$ cat src/rtl/seg_scan_ctrl_pkg.sv
`default_nettype none
// ============================================================================
// seg_scan_ctrl_pkg
// ----------------------------------------------------------------------------
// Shared definitions for the 7-segment display path: symbol codes used by the
// sensor path and count formatting, and the scan state type.
// Ports: none (package).
// Revision: 1.0 - initial release
// ============================================================================
package seg_scan_ctrl_pkg;

  // Symbol codes beyond the 0..15 hex glyphs
  localparam logic [4:0] SYM_C     = 5'd16;
  localparam logic [4:0] SYM_A     = 5'd17;
  localparam logic [4:0] SYM_S     = 5'd18;
  localparam logic [4:0] SYM_DASH  = 5'd19;
  localparam logic [4:0] SYM_BLANK = 5'd31;

  typedef enum logic [0:0] {
    BLANK = 1'b0,
    DRIVE = 1'b1
  } scan_state_t;

endpackage
`default_nettype wire

$ cat src/rtl/seg_scan_ctrl_if.sv
`default_nettype none
// ============================================================================
// seg_scan_ctrl_if
// ----------------------------------------------------------------------------
// Staging write port and commit handshake of the display controller.
// Signals:
//   wr_valid/wr_ready  write handshake, wr_digit (0 = rightmost), wr_sym (5b)
//   commit             one-cycle request to publish staging at frame boundary
//   commit_done        one-cycle pulse when the publish happens
// Modports: master (producer side), slave (seg_scan_ctrl side).
// Revision: 1.0 - initial release
// ============================================================================
interface seg_scan_ctrl_if;
  logic       wr_valid;
  logic       wr_ready;
  logic [1:0] wr_digit;
  logic [4:0] wr_sym;
  logic       commit;
  logic       commit_done;

  modport master (
    output wr_valid, wr_digit, wr_sym, commit,
    input  wr_ready, commit_done
  );

  modport slave (
    input  wr_valid, wr_digit, wr_sym, commit,
    output wr_ready, commit_done
  );
endinterface
`default_nettype wire

$ cat src/rtl/seg_glyph_rom.sv
`default_nettype none
// ============================================================================
// seg_glyph_rom
// ----------------------------------------------------------------------------
// Combinational symbol-to-segment decode, active-low, bit order {g,f,e,d,c,b,a}.
// Ports:
//   sym  in  5  symbol code (0..15 hex, 16 C, 17 A, 18 S, 19 top dash,
//               everything else blank)
//   seg  out 7  active-low segment pattern
// Revision: 1.0 - initial release
// ============================================================================
module seg_glyph_rom
  import seg_scan_ctrl_pkg::*;
(
  input  logic [4:0] sym,
  output logic [6:0] seg
);

  always_comb begin
    seg = 7'b1111111;
    case (sym)
      5'd0:     seg = 7'b1000000;
      5'd1:     seg = 7'b1111001;
      5'd2:     seg = 7'b0100100;
      5'd3:     seg = 7'b0110000;
      5'd4:     seg = 7'b0011001;
      5'd5:     seg = 7'b0010010;
      5'd6:     seg = 7'b0000010;
      5'd7:     seg = 7'b1111000;
      5'd8:     seg = 7'b0000000;
      5'd9:     seg = 7'b0010000;
      5'd10:    seg = 7'b0001000;
      5'd11:    seg = 7'b0000011;
      5'd12:    seg = 7'b1000110;
      5'd13:    seg = 7'b0100001;
      5'd14:    seg = 7'b0000110;
      5'd15:    seg = 7'b0001110;
      SYM_C:    seg = 7'b1000110;
      SYM_A:    seg = 7'b0001000;
      SYM_S:    seg = 7'b0010010;
      SYM_DASH: seg = 7'b1111110;
      default:  seg = 7'b1111111;  // reserved codes and SYM_BLANK
    endcase
  end

endmodule
`default_nettype wire

$ cat src/rtl/seg_scan_ctrl.sv
`default_nettype none
// ============================================================================
// seg_scan_ctrl
// ----------------------------------------------------------------------------
// Time-multiplexed scan controller for a 4-digit common-anode 7-segment
// display. Each digit slot is DIGIT_CYC cycles, the first BLANK_CYC with all
// anodes off. Symbols are written into staging registers and copied to the
// displayed (active) set atomically at the end of a frame.
// Parameters: DIGIT_CYC (>= 4), BLANK_CYC (1 <= BLANK_CYC < DIGIT_CYC)
// Ports:
//   clk    in   system clock
//   rst_n  in   synchronous active-low reset
//   en     in   display enable, low forces the display dark
//   wr     slave staging write / commit port (seg_scan_ctrl_if)
//   seg    out  7  segments {g,f,e,d,c,b,a}, active-low, registered
//   an     out  4  anodes, active-low, registered, at most one low
// Revision: 1.0 - initial release
// ============================================================================
module seg_scan_ctrl
  import seg_scan_ctrl_pkg::*;
#(
  parameter int DIGIT_CYC = 50000,
  parameter int BLANK_CYC = 500
) (
  input  logic            clk,
  input  logic            rst_n,
  input  logic            en,
  seg_scan_ctrl_if.slave  wr,
  output logic [6:0]      seg,
  output logic [3:0]      an
);

  localparam int            CW         = $clog2(DIGIT_CYC);
  localparam logic [CW-1:0] SLOT_LAST  = CW'(DIGIT_CYC - 1);
  localparam logic [CW-1:0] BLANK_LAST = CW'(BLANK_CYC - 1);

  scan_state_t   state, state_nxt;
  logic [CW-1:0] cnt, cnt_nxt;
  logic [1:0]    idx, idx_nxt;
  logic          pending;
  logic          frame_end;
  logic          accept;
  logic [6:0]    glyph;
  logic [4:0]    staging [4];
  logic [4:0]    active  [4];

  // Counter runs across the whole slot; BLANK occupies its first BLANK_CYC
  // counts and DRIVE the remainder.
  always_comb begin
    state_nxt = state;
    idx_nxt   = idx;
    cnt_nxt   = (cnt == SLOT_LAST) ? '0 : cnt + 1'b1;
    if (!en) begin
      state_nxt = BLANK;
      cnt_nxt   = '0;
      idx_nxt   = 2'd0;
    end else begin
      case (state)
        BLANK: begin
          if (cnt == BLANK_LAST) state_nxt = DRIVE;
        end
        DRIVE: begin
          if (cnt == SLOT_LAST) begin
            state_nxt = BLANK;
            idx_nxt   = idx + 2'd1;
          end
        end
        default: state_nxt = BLANK;
      endcase
    end
  end

  assign frame_end   = en && (state == DRIVE) && (idx == 2'd3) && (cnt == SLOT_LAST);
  assign wr.wr_ready = !pending;
  assign accept      = wr.wr_valid && !pending;

  // Decode the digit that will be shown after this edge so that seg and an
  // update together and the glyph is already stable when the anode turns on.
  seg_glyph_rom u_rom (
    .sym (active[idx_nxt]),
    .seg (glyph)
  );

  always_ff @(posedge clk) begin
    if (!rst_n) begin
      state          <= BLANK;
      cnt            <= '0;
      idx            <= 2'd0;
      an             <= 4'b1111;
      seg            <= 7'b1111111;
      pending        <= 1'b0;
      wr.commit_done <= 1'b0;
      for (int i = 0; i < 4; i++) begin
        staging[i] <= SYM_BLANK;
        active[i]  <= SYM_BLANK;
      end
    end else begin
      state <= state_nxt;
      cnt   <= cnt_nxt;
      idx   <= idx_nxt;

      if (en && (state_nxt == DRIVE)) begin
        an  <= ~(4'b0001 << idx_nxt);
        seg <= glyph;
      end else begin
        an  <= 4'b1111;
        seg <= 7'b1111111;
      end

      if (accept) staging[wr.wr_digit] <= wr.wr_sym;

      // With the display disabled there is no frame to wait for, so a
      // pending commit is published immediately.
      wr.commit_done <= 1'b0;
      if (pending && (frame_end || !en)) begin
        for (int i = 0; i < 4; i++) active[i] <= staging[i];
        pending        <= 1'b0;
        wr.commit_done <= 1'b1;
      end else if (wr.commit && !pending) begin
        pending <= 1'b1;
      end
    end
  end

endmodule
`default_nettype wire

$ cat src/flat_wrapper.sv
// flat-port wrapper written by rule: the top's interface ports become plain ports
module seg_scan_ctrl_flat import seg_scan_ctrl_pkg::*;
#(
  parameter int DIGIT_CYC = 50000,
  parameter int BLANK_CYC = 500
)
  (clk, rst_n, en, seg, an, wr_wr_valid, wr_wr_digit, wr_wr_sym, wr_commit, wr_wr_ready, wr_commit_done);
  seg_scan_ctrl_if wr_i ();
  input  logic clk;
  input  logic rst_n;
  input  logic en;
  output logic [6:0] seg;
  output logic [3:0] an;
  input wire logic [$bits(wr_i.wr_valid)-1:0] wr_wr_valid;
  input wire logic [$bits(wr_i.wr_digit)-1:0] wr_wr_digit;
  input wire logic [$bits(wr_i.wr_sym)-1:0] wr_wr_sym;
  input wire logic [$bits(wr_i.commit)-1:0] wr_commit;
  output wire logic [$bits(wr_i.wr_ready)-1:0] wr_wr_ready;
  output wire logic [$bits(wr_i.commit_done)-1:0] wr_commit_done;
  assign wr_i.wr_valid = wr_wr_valid;
  assign wr_i.wr_digit = wr_wr_digit;
  assign wr_i.wr_sym = wr_wr_sym;
  assign wr_i.commit = wr_commit;
  assign wr_wr_ready = wr_i.wr_ready;
  assign wr_commit_done = wr_i.commit_done;
  seg_scan_ctrl #(.DIGIT_CYC(DIGIT_CYC), .BLANK_CYC(BLANK_CYC)) u_core (.clk(clk), .rst_n(rst_n), .en(en), .wr(wr_i), .seg(seg), .an(an));
endmodule
$ cat config.mk
export PLATFORM = asap7
export DESIGN_NAME = seg_scan_ctrl_flat
export DESIGN_NICKNAME = d
export VERILOG_FILES = /design/src/rtl/seg_scan_ctrl_pkg.sv /design/src/rtl/seg_scan_ctrl_if.sv /design/src/rtl/seg_glyph_rom.sv /design/src/rtl/seg_scan_ctrl.sv /design/src/flat_wrapper.sv
export SDC_FILE = /design/constraint.sdc
export NUM_CORES = 1
export LEC_CHECK = 0
export ABC_AREA = 1
export BUFFER_PORTS_ARGS = -buffer_cell BUFx2_ASAP7_75t_R
export CAP_MARGIN = 20
export CORE_UTILIZATION = 61
export CORNER = TC
export DETAILED_ROUTE_END_ITERATION = 8
export GPL_ROUTABILITY_DRIVEN = 0
export GPL_TIMING_DRIVEN = 0
export PLACE_DENSITY_LB_ADDON = 0.12
export SETUP_SLACK_MARGIN = 2.0
export SLEW_MARGIN = 20
export SYNTH_ARGS = -nofsm -noshare
export SYNTH_HDL_FRONTEND = slang
export SYNTH_SLANG_ARGS = --single-unit
$ cat constraint.sdc
# times in ps, capacitances in fF
create_clock -name clk -period 450 [get_ports clk]
set_clock_uncertainty 5 [all_clocks]
set_input_delay 90 -clock clk [delete_from_list [all_inputs] [get_ports clk]]
set_output_delay 90 -clock clk [all_outputs]
set_load 0.5 [all_outputs]
==> flow_summary.yaml, run 1 <==
detailed_routing:
  wl_m2_um: 386
  drt-total-wl_um: 878
  wl_per_cell_um: 1.61
  dr.pass1.iters: 3
  drc: 0
  drt_iter0_markers: 52
  wl_m3_um: 424
  dr_wl_m4_um: 56
  detail-route-antenna-nets: 0
  avgViaCountPerCell: 6.48
  vias: 3546
pwr:
  intPower_w: 0.000299
  peakVddDrop_mv: 2.71
  power_switching_w: 0.0000913
  pwr-share-comb: 0.063
  clkPwrFrac: 0.437
  swShare: 0.234
  cellLeakagePower_nw: 60.2
  p_seq_frac: 0.500
  p_per_area_nw_per_um2: 6140
sta:
  worstMarginPinSlew_ps: 71.3
  fin_crit_ps: 418
  relSlewSlack: 0.777
  finalHoldViolCount: 0
  setup_viol: 0
  finalCritPeriodShare: 0.929
  final.setup.worst_slack_ps: 31.8
  rsz0062_at_grt: "false"
  fmax_mhz: 2390
  finalMaxSlewViolations: 0
  fin_tns_setup_ps: 0
  whs_ps: 37.5
yosys:
  ys_seq_area_frac: 0.366
  synthAdderAreaFrac: 0
  synth_cells: 437
  synth_comb_area_leader: "simple AND/OR/NAND/NOR gates"
  synthFlopType: "DFFHQNx1"
  synth_compound_area_frac: 0.229
  syn_area_um2: 57.4
  avgSynthCellArea_um2: 0.131
  synthTopCellsByArea: "DFFHQNx1 (37%), AOI22x1 (8.9%), NAND2x1 (7.8%), OAI21x1 (5.5%), INVx1 (4.9%)"
  ys_warn_count: 1
  ys_ff_latch: 72
  ys_async_sr_fraction: 0
  synthSimpleGateAreaFrac: 0.303
  netlist.area_leader.share: 0.366
  yosysTopAreaCell: "DFFHQNx1"
  yosysUniqueCellTypes: 31
  synth_xor_area_frac: 0.00280
  synth_fp_nets: 449
final_layout:
  final_util: 0.696
  fillers: 500
  diodes: 0
  syn_to_final_growth_pct: 10.8
  final_nets: 484
  regArea_um2: 21.0
  drive_above_1_share: 0.226
  multiInputGateArea_um2: 30.7
  finalNonFillerCells: 547
clock_tree:
  htree_levels: 3
  clkTransAtPathRegs_ps: 39
  clk_latency_ps: 66
  cts.sinks: 72
  root_buffer: "BUFx2"
  ctsHoldBuffers: 0
  cts_tree: "built"
  cts_setup_buffers: 0
  clockBufferDepth: 2
  cts-resized-gates: 0
  cts_buffers: 9
critical_path:
  cp-startpoint: "u_core.cnt[0]$_SDFF_PP0_"
  regToRegStartpoint: "u_core.cnt[0]$_SDFF_PP0_"
  worstPathRequired_ps: 496
  critPathArrivalTime_ps: 464
  endpoint_kind: "register"
  cp-start-kind: "register"
  crit_fanout: 10
  crit_type: "register to register"
grt:
  grt_pass1_wl_um: 1510
  grt_max_degree: 14
  grt_pass1_vias: 3322
  grt_overflow: 0
  grt.total_usage: 0.0831
worst_hold_path:
  holdCritPathClass: "input pin to register"
  hp-start: "wr_commit"
die:
  start_util: 0.628
  die-area_um2: 137
  num_rows: 35
  die_h_um: 11.7
  coreArea_um2: 91.3
  fp.dieW_um: 11.7
  io_pins: 25
placement:
  dpl.cell_count: 531
  dp_hpwl_um: 699
  numPortBuffers: 24
  pre_cts_slack_ps: 39.7
run:
  drv_cap: 0
outcome:
  outcome: "complete, no violations"
[flip-flops by register name, summed over array words and instances (netlist names)]
register / count
u_core.active: 20
u_core.an: 4
u_core.cnt: 16
u_core.idx: 2
u_core.pending: 1
u_core.seg: 7
u_core.staging: 20
u_core.state: 1
u_core.wr.commit_done: 1
[logic make-up (layout without fill, tap and decap cells)]
kind of cell	after synthesis	count (layout)
flops	72	72
compound gates	109	109
xor+xnor	1	1
simple gates	164	164
buf+inv	91	131
[power groups by stage]
stage                logic, W  clock network [W]  registers, W
finish              0.0000247           0.000171      0.000195
global placement    0.0000244                  0      0.000204
global route        0.0000259           0.000177      0.000195
CTS                 0.0000248           0.000172      0.000195
floorplan           0.0000201                  0      0.000203
detailed placement  0.0000248                  0      0.000204
[final timing paths]
check	endpoint	slack, ps	cells past startpoint
worst max-delay path	u_core.seg[2]$_SDFF_PN1_	32	14
worst min-delay path	u_core.pending$_SDFFE_PP0P_	37	2
worst max register to register	u_core.seg[2]$_SDFF_PN1_	32	14
worst min register to register	u_core.active[2][1]$_SDFFCE_PN1P_	44	1
[synthesized netlist by cell type (3+ instances only)]
cell and count:
BUFx6f 4, NOR3x1 10, NOR2x2 12, BUFx12f 3, AND3x1 23, OAI21x1 27
BUFx3 3, NOR2x1 30, AND4x1 4, AOI22x1 35, NAND2x2 9, AOI21x1 19
INVx1 64, INVx2 5, AO21x1 16, AND2x2 6, DFFHQNx1 72, OA21x2 10
NAND3x1 11, NAND2x1 51, OR3x1 5, BUFx2 9
[critical path, stage by stage, from the launching register on]
cell and delay (ps):
DFFHQNx1 73, NOR2x2 26, NAND2x1 26, NOR3x1 17, NAND2x1 27, OAI21x1 21
INVx1 18, NAND2x1 16, BUFx6f 27, AOI21x1 22, NOR2x2 24, NAND2x1 24
AO21x2 35, NOR2x2 20, NAND2x2 14
[placed cells by master (no fill, tap or decap), types with 10 or more instances in the layout]
cell / n
DFFHQNx1: 72
INVx1: 64
NAND2x1: 51
BUFx2: 42
AOI22x1: 35
NOR2x1: 30
OAI21x1: 27
AND3x1: 23
AOI21x1: 19
AO21x1: 16
NOR2x2: 12
NAND3x1: 11
NOR3x1: 10
OA21x2: 10
[area by class of cell]
cell class | count | area share
multi-input combinational | 274 | 0.483
sequential | 72 | 0.330
inverter | 70 | 0.0498
buffer | 21 | 0.0397
clock buffer | 13 | 0.0342
tap | 70 | 0.0321
timing repair buffer | 24 | 0.0275
clock inverter | 3 | 0.00390
[layer usage]
metal	track usage	part of all wire	vias to the layer above
M7	0	0	-
M6	0	0	0
M5	0.0152	0.011	0
M4	0.0285	0.064	16
M3	0.162	0.48	107
M2	0.200	0.44	1925
M1	-	-	1498
[per-stage QoR]
stage | cell area, um2 | total power (W)
2_1_floorplan | 57.4 | 0.000223
4_1_cts | 63.6 | 0.000392
3_5_place_dp | 61.1 | 0.000228
6_report | 63.6 | 0.000390
5_1_grt | 63.6 | 0.000399
3_3_place_gp | 61.1 | 0.000228
(Power assumes the default switching activity.)
==> inputs of run 2 (changes only) <==
--- a/config.mk
+++ b/config.mk
@@ -8,7 +8,8 @@
 export ABC_AREA = 1
 export BUFFER_PORTS_ARGS = -buffer_cell BUFx2_ASAP7_75t_R
 export CAP_MARGIN = 20
-export CORE_UTILIZATION = 61
+export CORE_MARGIN = 1
+export CORE_UTILIZATION = 35
 export CORNER = TC
 export DETAILED_ROUTE_END_ITERATION = 8
 export GPL_ROUTABILITY_DRIVEN = 0
==> run 2 against run 1 <==
Compared with the run above: first-iteration DRC count down 1.9%; sequential power about the same; design area grew 1.4%; non-clock buffer count did not move; combinational power hardly changed; count of clock-buffer cells in the layout shrank 1; via count down 1.7%; global-route usage down 2.3 points; power rose by 1.1%; worst setup slack gained 2.9 ps; flip-flop and latch count unchanged; largest power group unchanged.
==> flow_summary.yaml, run 2 (synthesized netlist as in run 1, its figures left out) <==
outcome:
  outcome: "complete, no violations"
die:
  die-area_um2: 219
  coreArea_um2: 162
  num_rows: 47
  die_h_um: 14.8
  fp.dieW_um: 14.8
  start_util: 0.355
  io_pins: 25
final_layout:
  final_util: 0.399
  diodes: 0
  drive_above_1_share: 0.226
  final_nets: 484
  syn_to_final_growth_pct: 12.4
  fillers: 814
  largestRegisters: "u_core.active x20, u_core.staging x20, u_core.cnt x16"
  final_cell_mix: "DFFHQNx1 (72), INVx1 (64), NAND2x1 (51)"
  final_common_cell: "DFFHQNx1"
critical_path:
  cp_common_cell: "NAND2x1"
  critPathArrivalTime_ps: 464
  crit_type: "register to register"
  endpoint_kind: "register"
  worstPathRequired_ps: 499
  crit_buf_inv: 2
  slowest_delay_ps: 70
  crit_fanout: 10
  crit_chain: "NOR2x2 > NAND2x1 > NOR3x1 > NAND2x1 > OAI21x1 > INVx1 > NAND2x1 > BUFx6f > AOI21x1 > NOR2x2 > NAND2x1 > AO21x2 > NOR2x2 > NAND2x2"
  r2r_setup_slack_ps: 35
  cp-start-kind: "register"
  slowest_stage: "DFFHQNx1"
  path_delay_family: "simple AND/OR/NAND/NOR gates"
detailed_routing:
  detail-route-antenna-nets: 0
  drc: 0
  drt_iter0_markers: 51
  avgViaCountPerCell: 6.11
  drt-total-wl_um: 982
  dr.pass1.iters: 4
  vias: 3486
  wl_per_cell_um: 1.72
sta:
  finalHoldViolCount: 0
  setup_viol: 0
  finalCritPeriodShare: 0.923
  relSlewSlack: 0.777
  worstMarginPinSlew_ps: 71.4
  fin_tns_setup_ps: 0
  fin_crit_ps: 415
  finalMaxSlewViolations: 0
  rsz0062_at_grt: "false"
  fmax_mhz: 2410
grt:
  grt_max_degree: 15
  grt_overflow: 0
  grt_pass1_wl_um: 1620
  grt.total_usage: 0.0599
  grt_pass1_vias: 3323
clock_tree:
  root_buffer: "BUFx4"
  cts_setup_buffers: 0
  ctsHoldBuffers: 0
  clkTransAtPathRegs_ps: 25
  cts_buffers: 9
  clockBufferDepth: 2
  cts_tree: "built"
  cts-resized-gates: 0
  htree_levels: 3
  cts.sinks: 72
  clk_latency_ps: 66
worst_hold_path:
  holdCritPathClass: "input pin to register"
pwr:
  p_per_area_nw_per_um2: 6120
  cellLeakagePower_nw: 60.3
  peakVddDrop_mv: 2.32
placement:
  dp_hpwl_um: 772
  numPortBuffers: 24
run:
  drv_cap: 0
==> run 2: layer usage <==
metal	global-route usage	wire length [um]	vias up
M7	0	0	-
M2	0.148	470	1877
M6	0	0	0
M1	-	-	1498
M3	0.105	435	92
M4	0.0227	55	19
M5	0.0192	22	0
==> run 2: layout make-up <==
type	instances	area, um2	area share
multi-input combinational	274	30.7	0.476
sequential	72	21.0	0.326
inverter	70	3.16	0.0491
tap	94	2.74	0.0425
buffer	21	2.52	0.0391
clock buffer	12	2.00	0.0310
timing repair buffer	24	1.75	0.0271
clock inverter	4	0.642	0.00995
==> run 2: worst register-to-register path, delay by kind of cell (launching register included) <==
family                 cells  stage delay [ps]
DFF                        1               70
AOI/OAI and AO/OA          3               82
and+or+nand+nor            9              202
buffers and inverters      2               46
==> run 2: worst paths after layout <==
check                                           end                                from  cells after the start
hold / removal          u_core.pending$_SDFFE_PP0P_                           wr_commit                      2
setup / recovery           u_core.seg[2]$_SDFF_PN1_            u_core.cnt[0]$_SDFF_PP0_                     14
setup reg to reg           u_core.seg[2]$_SDFF_PN1_            u_core.cnt[0]$_SDFF_PP0_                     14
hold reg to reg   u_core.active[1][0]$_SDFFCE_PN1P_  u_core.staging[1][0]$_SDFFCE_PN1P_                      1
==> run 2: where the power goes <==
group	internal, W	switching [W]	total, W
logic	0.00000904	0.0000157	0.0000247
clock network	0.0000953	0.0000788	0.000174
registers	0.000192	0.00000345	0.000196
total	0.000297	0.0000980	0.000395
==> run 2: per-stage QoR <==
step | cells | hold WS (ps) | total power [W] | setup slack (ps) | area [um2]
3_5_place_dp | 555 | 48.1 | 0.000229 | 37.3 | 61.8
6_report | 571 | 41.6 | 0.000395 | 34.7 | 64.5
4_1_cts | 571 | 39.4 | 0.000398 | 36.0 | 64.5
2_1_floorplan | 437 | 45.8 | 0.000223 | 70.4 | 57.4
5_1_grt | 571 | 35.4 | 0.000405 | 17.3 | 64.5
3_3_place_gp | 555 | 48.5 | 0.000229 | 36.5 | 61.8
==> inputs of run 3 (changes only) <==
--- a/config.mk
+++ b/config.mk
@@ -8,6 +8,9 @@
 export ABC_AREA = 1
 export BUFFER_PORTS_ARGS = -buffer_cell BUFx2_ASAP7_75t_R
 export CAP_MARGIN = 20
+export CELL_PAD_IN_SITES_DETAIL_PLACEMENT = 0
+export CELL_PAD_IN_SITES_GLOBAL_PLACEMENT = 2
+export CORE_ASPECT_RATIO = 2
 export CORE_MARGIN = 1
 export CORE_UTILIZATION = 35
 export CORNER = TC
==> run 3 against run 2 <==
Compared with the run above: global-route usage rose by 0.59 points; sequential power barely moved; sequential share of layout area fell by 0.21 points; register-to-register slack barely moved; largest power group unchanged.
==> flow_summary.yaml, run 3 (synthesized netlist as in run 1, its figures left out) <==
critical_path:
  endpoint_kind: "register"
  crit_fanout: 10
  cp_common_cell: "NAND2x1"
  slowest_delay_ps: 69
  cp-start-kind: "register"
  r2r_setup_slack_ps: 35
  slowest_stage: "DFFHQNx1"
  regToRegStartpoint: "u_core.cnt[0]$_SDFF_PP0_"
  critPathArrivalTime_ps: 461
  crit_type: "register to register"
  worstRegToRegCells: 14
  worstPathRequired_ps: 496
  crit_chain: "NOR2x2 > NAND2x1 > NOR3x1 > NAND2x1 > OAI21x1 > INVx1 > NAND2x1 > BUFx6f > AOI21x1 > NOR2x2 > NAND2x1 > AO21x2 > NOR2x2 > NAND2x2"
  worst_r2r_endpoint: "u_core.seg[2]$_SDFF_PN1_"
detailed_routing:
  wl_m3_um: 742
  drt_iter0_markers: 44
  top_layer: "M5"
  wl_m2_um: 327
  vias: 3427
  avgViaCountPerCell: 5.63
  drt-total-wl_um: 1130
  detail-route-antenna-nets: 0
  drc: 0
  dr.pass1.iters: 3
  wl_per_cell_um: 1.85
  dr_wl_m4_um: 29
final_layout:
  final_cell_mix: "DFFHQNx1 (72), INVx1 (64), NAND2x1 (51)"
  diodes: 0
  final_util: 0.404
  drive_above_1_share: 0.226
  syn_to_final_growth_pct: 13.2
  final_common_cell: "DFFHQNx1"
  largestRegisters: "u_core.active x20, u_core.staging x20, u_core.cnt x16"
  finalNonFillerCells: 609
  fillers: 868
  final_nets: 484
clock_tree:
  root_buffer: "BUFx4"
  cts_tree: "built"
  cts.sinks: 72
  clk_latency_ps: 64
  clockBufferDepth: 2
  htree_levels: 3
  ctsHoldBuffers: 0
  cts-resized-gates: 0
  cts_buffers: 9
  cts_setup_buffers: 0
  clkTransAtPathRegs_ps: 24
grt:
  grt_max_degree: 13
  grt_overflow: 0
  grt_pass1_wl_um: 1790
  grt_pass1_vias: 3543
  grt.total_usage: 0.0658
sta:
  worstMarginPinSlew_ps: 80.5
  rsz0062_at_grt: "false"
  finalCritPeriodShare: 0.922
  fin_crit_ps: 415
  fin_tns_setup_ps: 0
  finalMaxSlewViolations: 0
  setup_viol: 0
  finalHoldViolCount: 0
  relSlewSlack: 0.748
  fmax_mhz: 2410
die:
  start_util: 0.357
  io_pins: 25
  die_h_um: 20.1
  num_rows: 66
  die-area_um2: 222
  coreArea_um2: 161
  fp.dieW_um: 11.1
pwr:
  finalPower_w: 0.000365
  cellLeakagePower_nw: 59.4
  peakVddDrop_mv: 1.31
  p_per_area_nw_per_um2: 5620
worst_hold_path:
  holdPathStages: 2
  hp-start: "wr_commit"
  min_to: "u_core.pending$_SDFFE_PP0P_"
  holdCritPathClass: "input pin to register"
placement:
  dp_hpwl_um: 973
  numPortBuffers: 24
  dpl.cell_count: 593
outcome:
  outcome: "complete, no violations"
run:
  drv_cap: 0
## run 3: cell types whose count changed in the layout (fill, tap and decap cells not counted)
| cell | delta |
|---|---|
| BUFx2 | +2 |
| BUFx24 | -1 |
| CKINVDCx5p33 | -1 |
| INVx3 | +2 |
| INVx5 | -1 |
| INVx6 | -1 |
## run 3: worst max-delay path by stage
stage / from / to / slack (ps)
after CTS: u_core.cnt[15]$_SDFF_PP0_ / u_core.seg[2]$_SDFF_PN1_ / 30
after global routing: u_core.cnt[15]$_SDFF_PP0_ / u_core.seg[2]$_SDFF_PN1_ / 13
after floorplan: u_core.cnt[6]$_SDFF_PP0_ / u_core.seg[2]$_SDFF_PN1_ / 70
after global placement: u_core.cnt[15]$_SDFF_PP0_ / u_core.seg[2]$_SDFF_PN1_ / 30
final: u_core.cnt[0]$_SDFF_PP0_ / u_core.seg[2]$_SDFF_PN1_ / 35
after detailed placement: u_core.cnt[15]$_SDFF_PP0_ / u_core.seg[2]$_SDFF_PN1_ / 30
## run 3: metal layers
layer / track usage / vias up
M7: 0 / -
M6: 0 / 0
M5: 0.0237 / 0
M4: 0.0136 / 19
M3: 0.178 / 67
M2: 0.0945 / 1843
M1: - / 1498
## run 3: metrics by stage
step / setup slack [ps] / hold WS (ps) / instance area (um2)
after global routing: 12.6 / 38.6 / 64.9
after global placement: 29.6 / 47.7 / 63.0
after CTS: 29.9 / 40.2 / 64.9
after floorplan: 70.4 / 45.8 / 57.4
final: 35.0 / 43.1 / 64.9
after detailed placement: 29.7 / 48.9 / 63.0
## run 3: layout make-up
type,instances,area (um2),share of cell area
well taps,132,3.85,0.0593
clock inverters,3,0.248,0.00382
flip-flops and latches,72,21.0,0.323
inverters,70,3.16,0.0487
plain buffers,21,2.52,0.0389
clock buffers,13,1.71,0.0263
repair buffers,24,1.75,0.0270
multi-input cells,274,30.7,0.473
## run 3: power breakdown
group          switching [W]  internal [W]
Sequential        0.00000326      0.000192
Combinational      0.0000164    0.00000905
Clock              0.0000691     0.0000747
## run 3: critical path: cells and delay by family (launching register included)
family,cells,cell delay [ps]
buffers and inverters,2,44
AO/OA/AOI/OAI,3,80
flip-flops,1,69
AND/OR/NAND/NOR,9,194
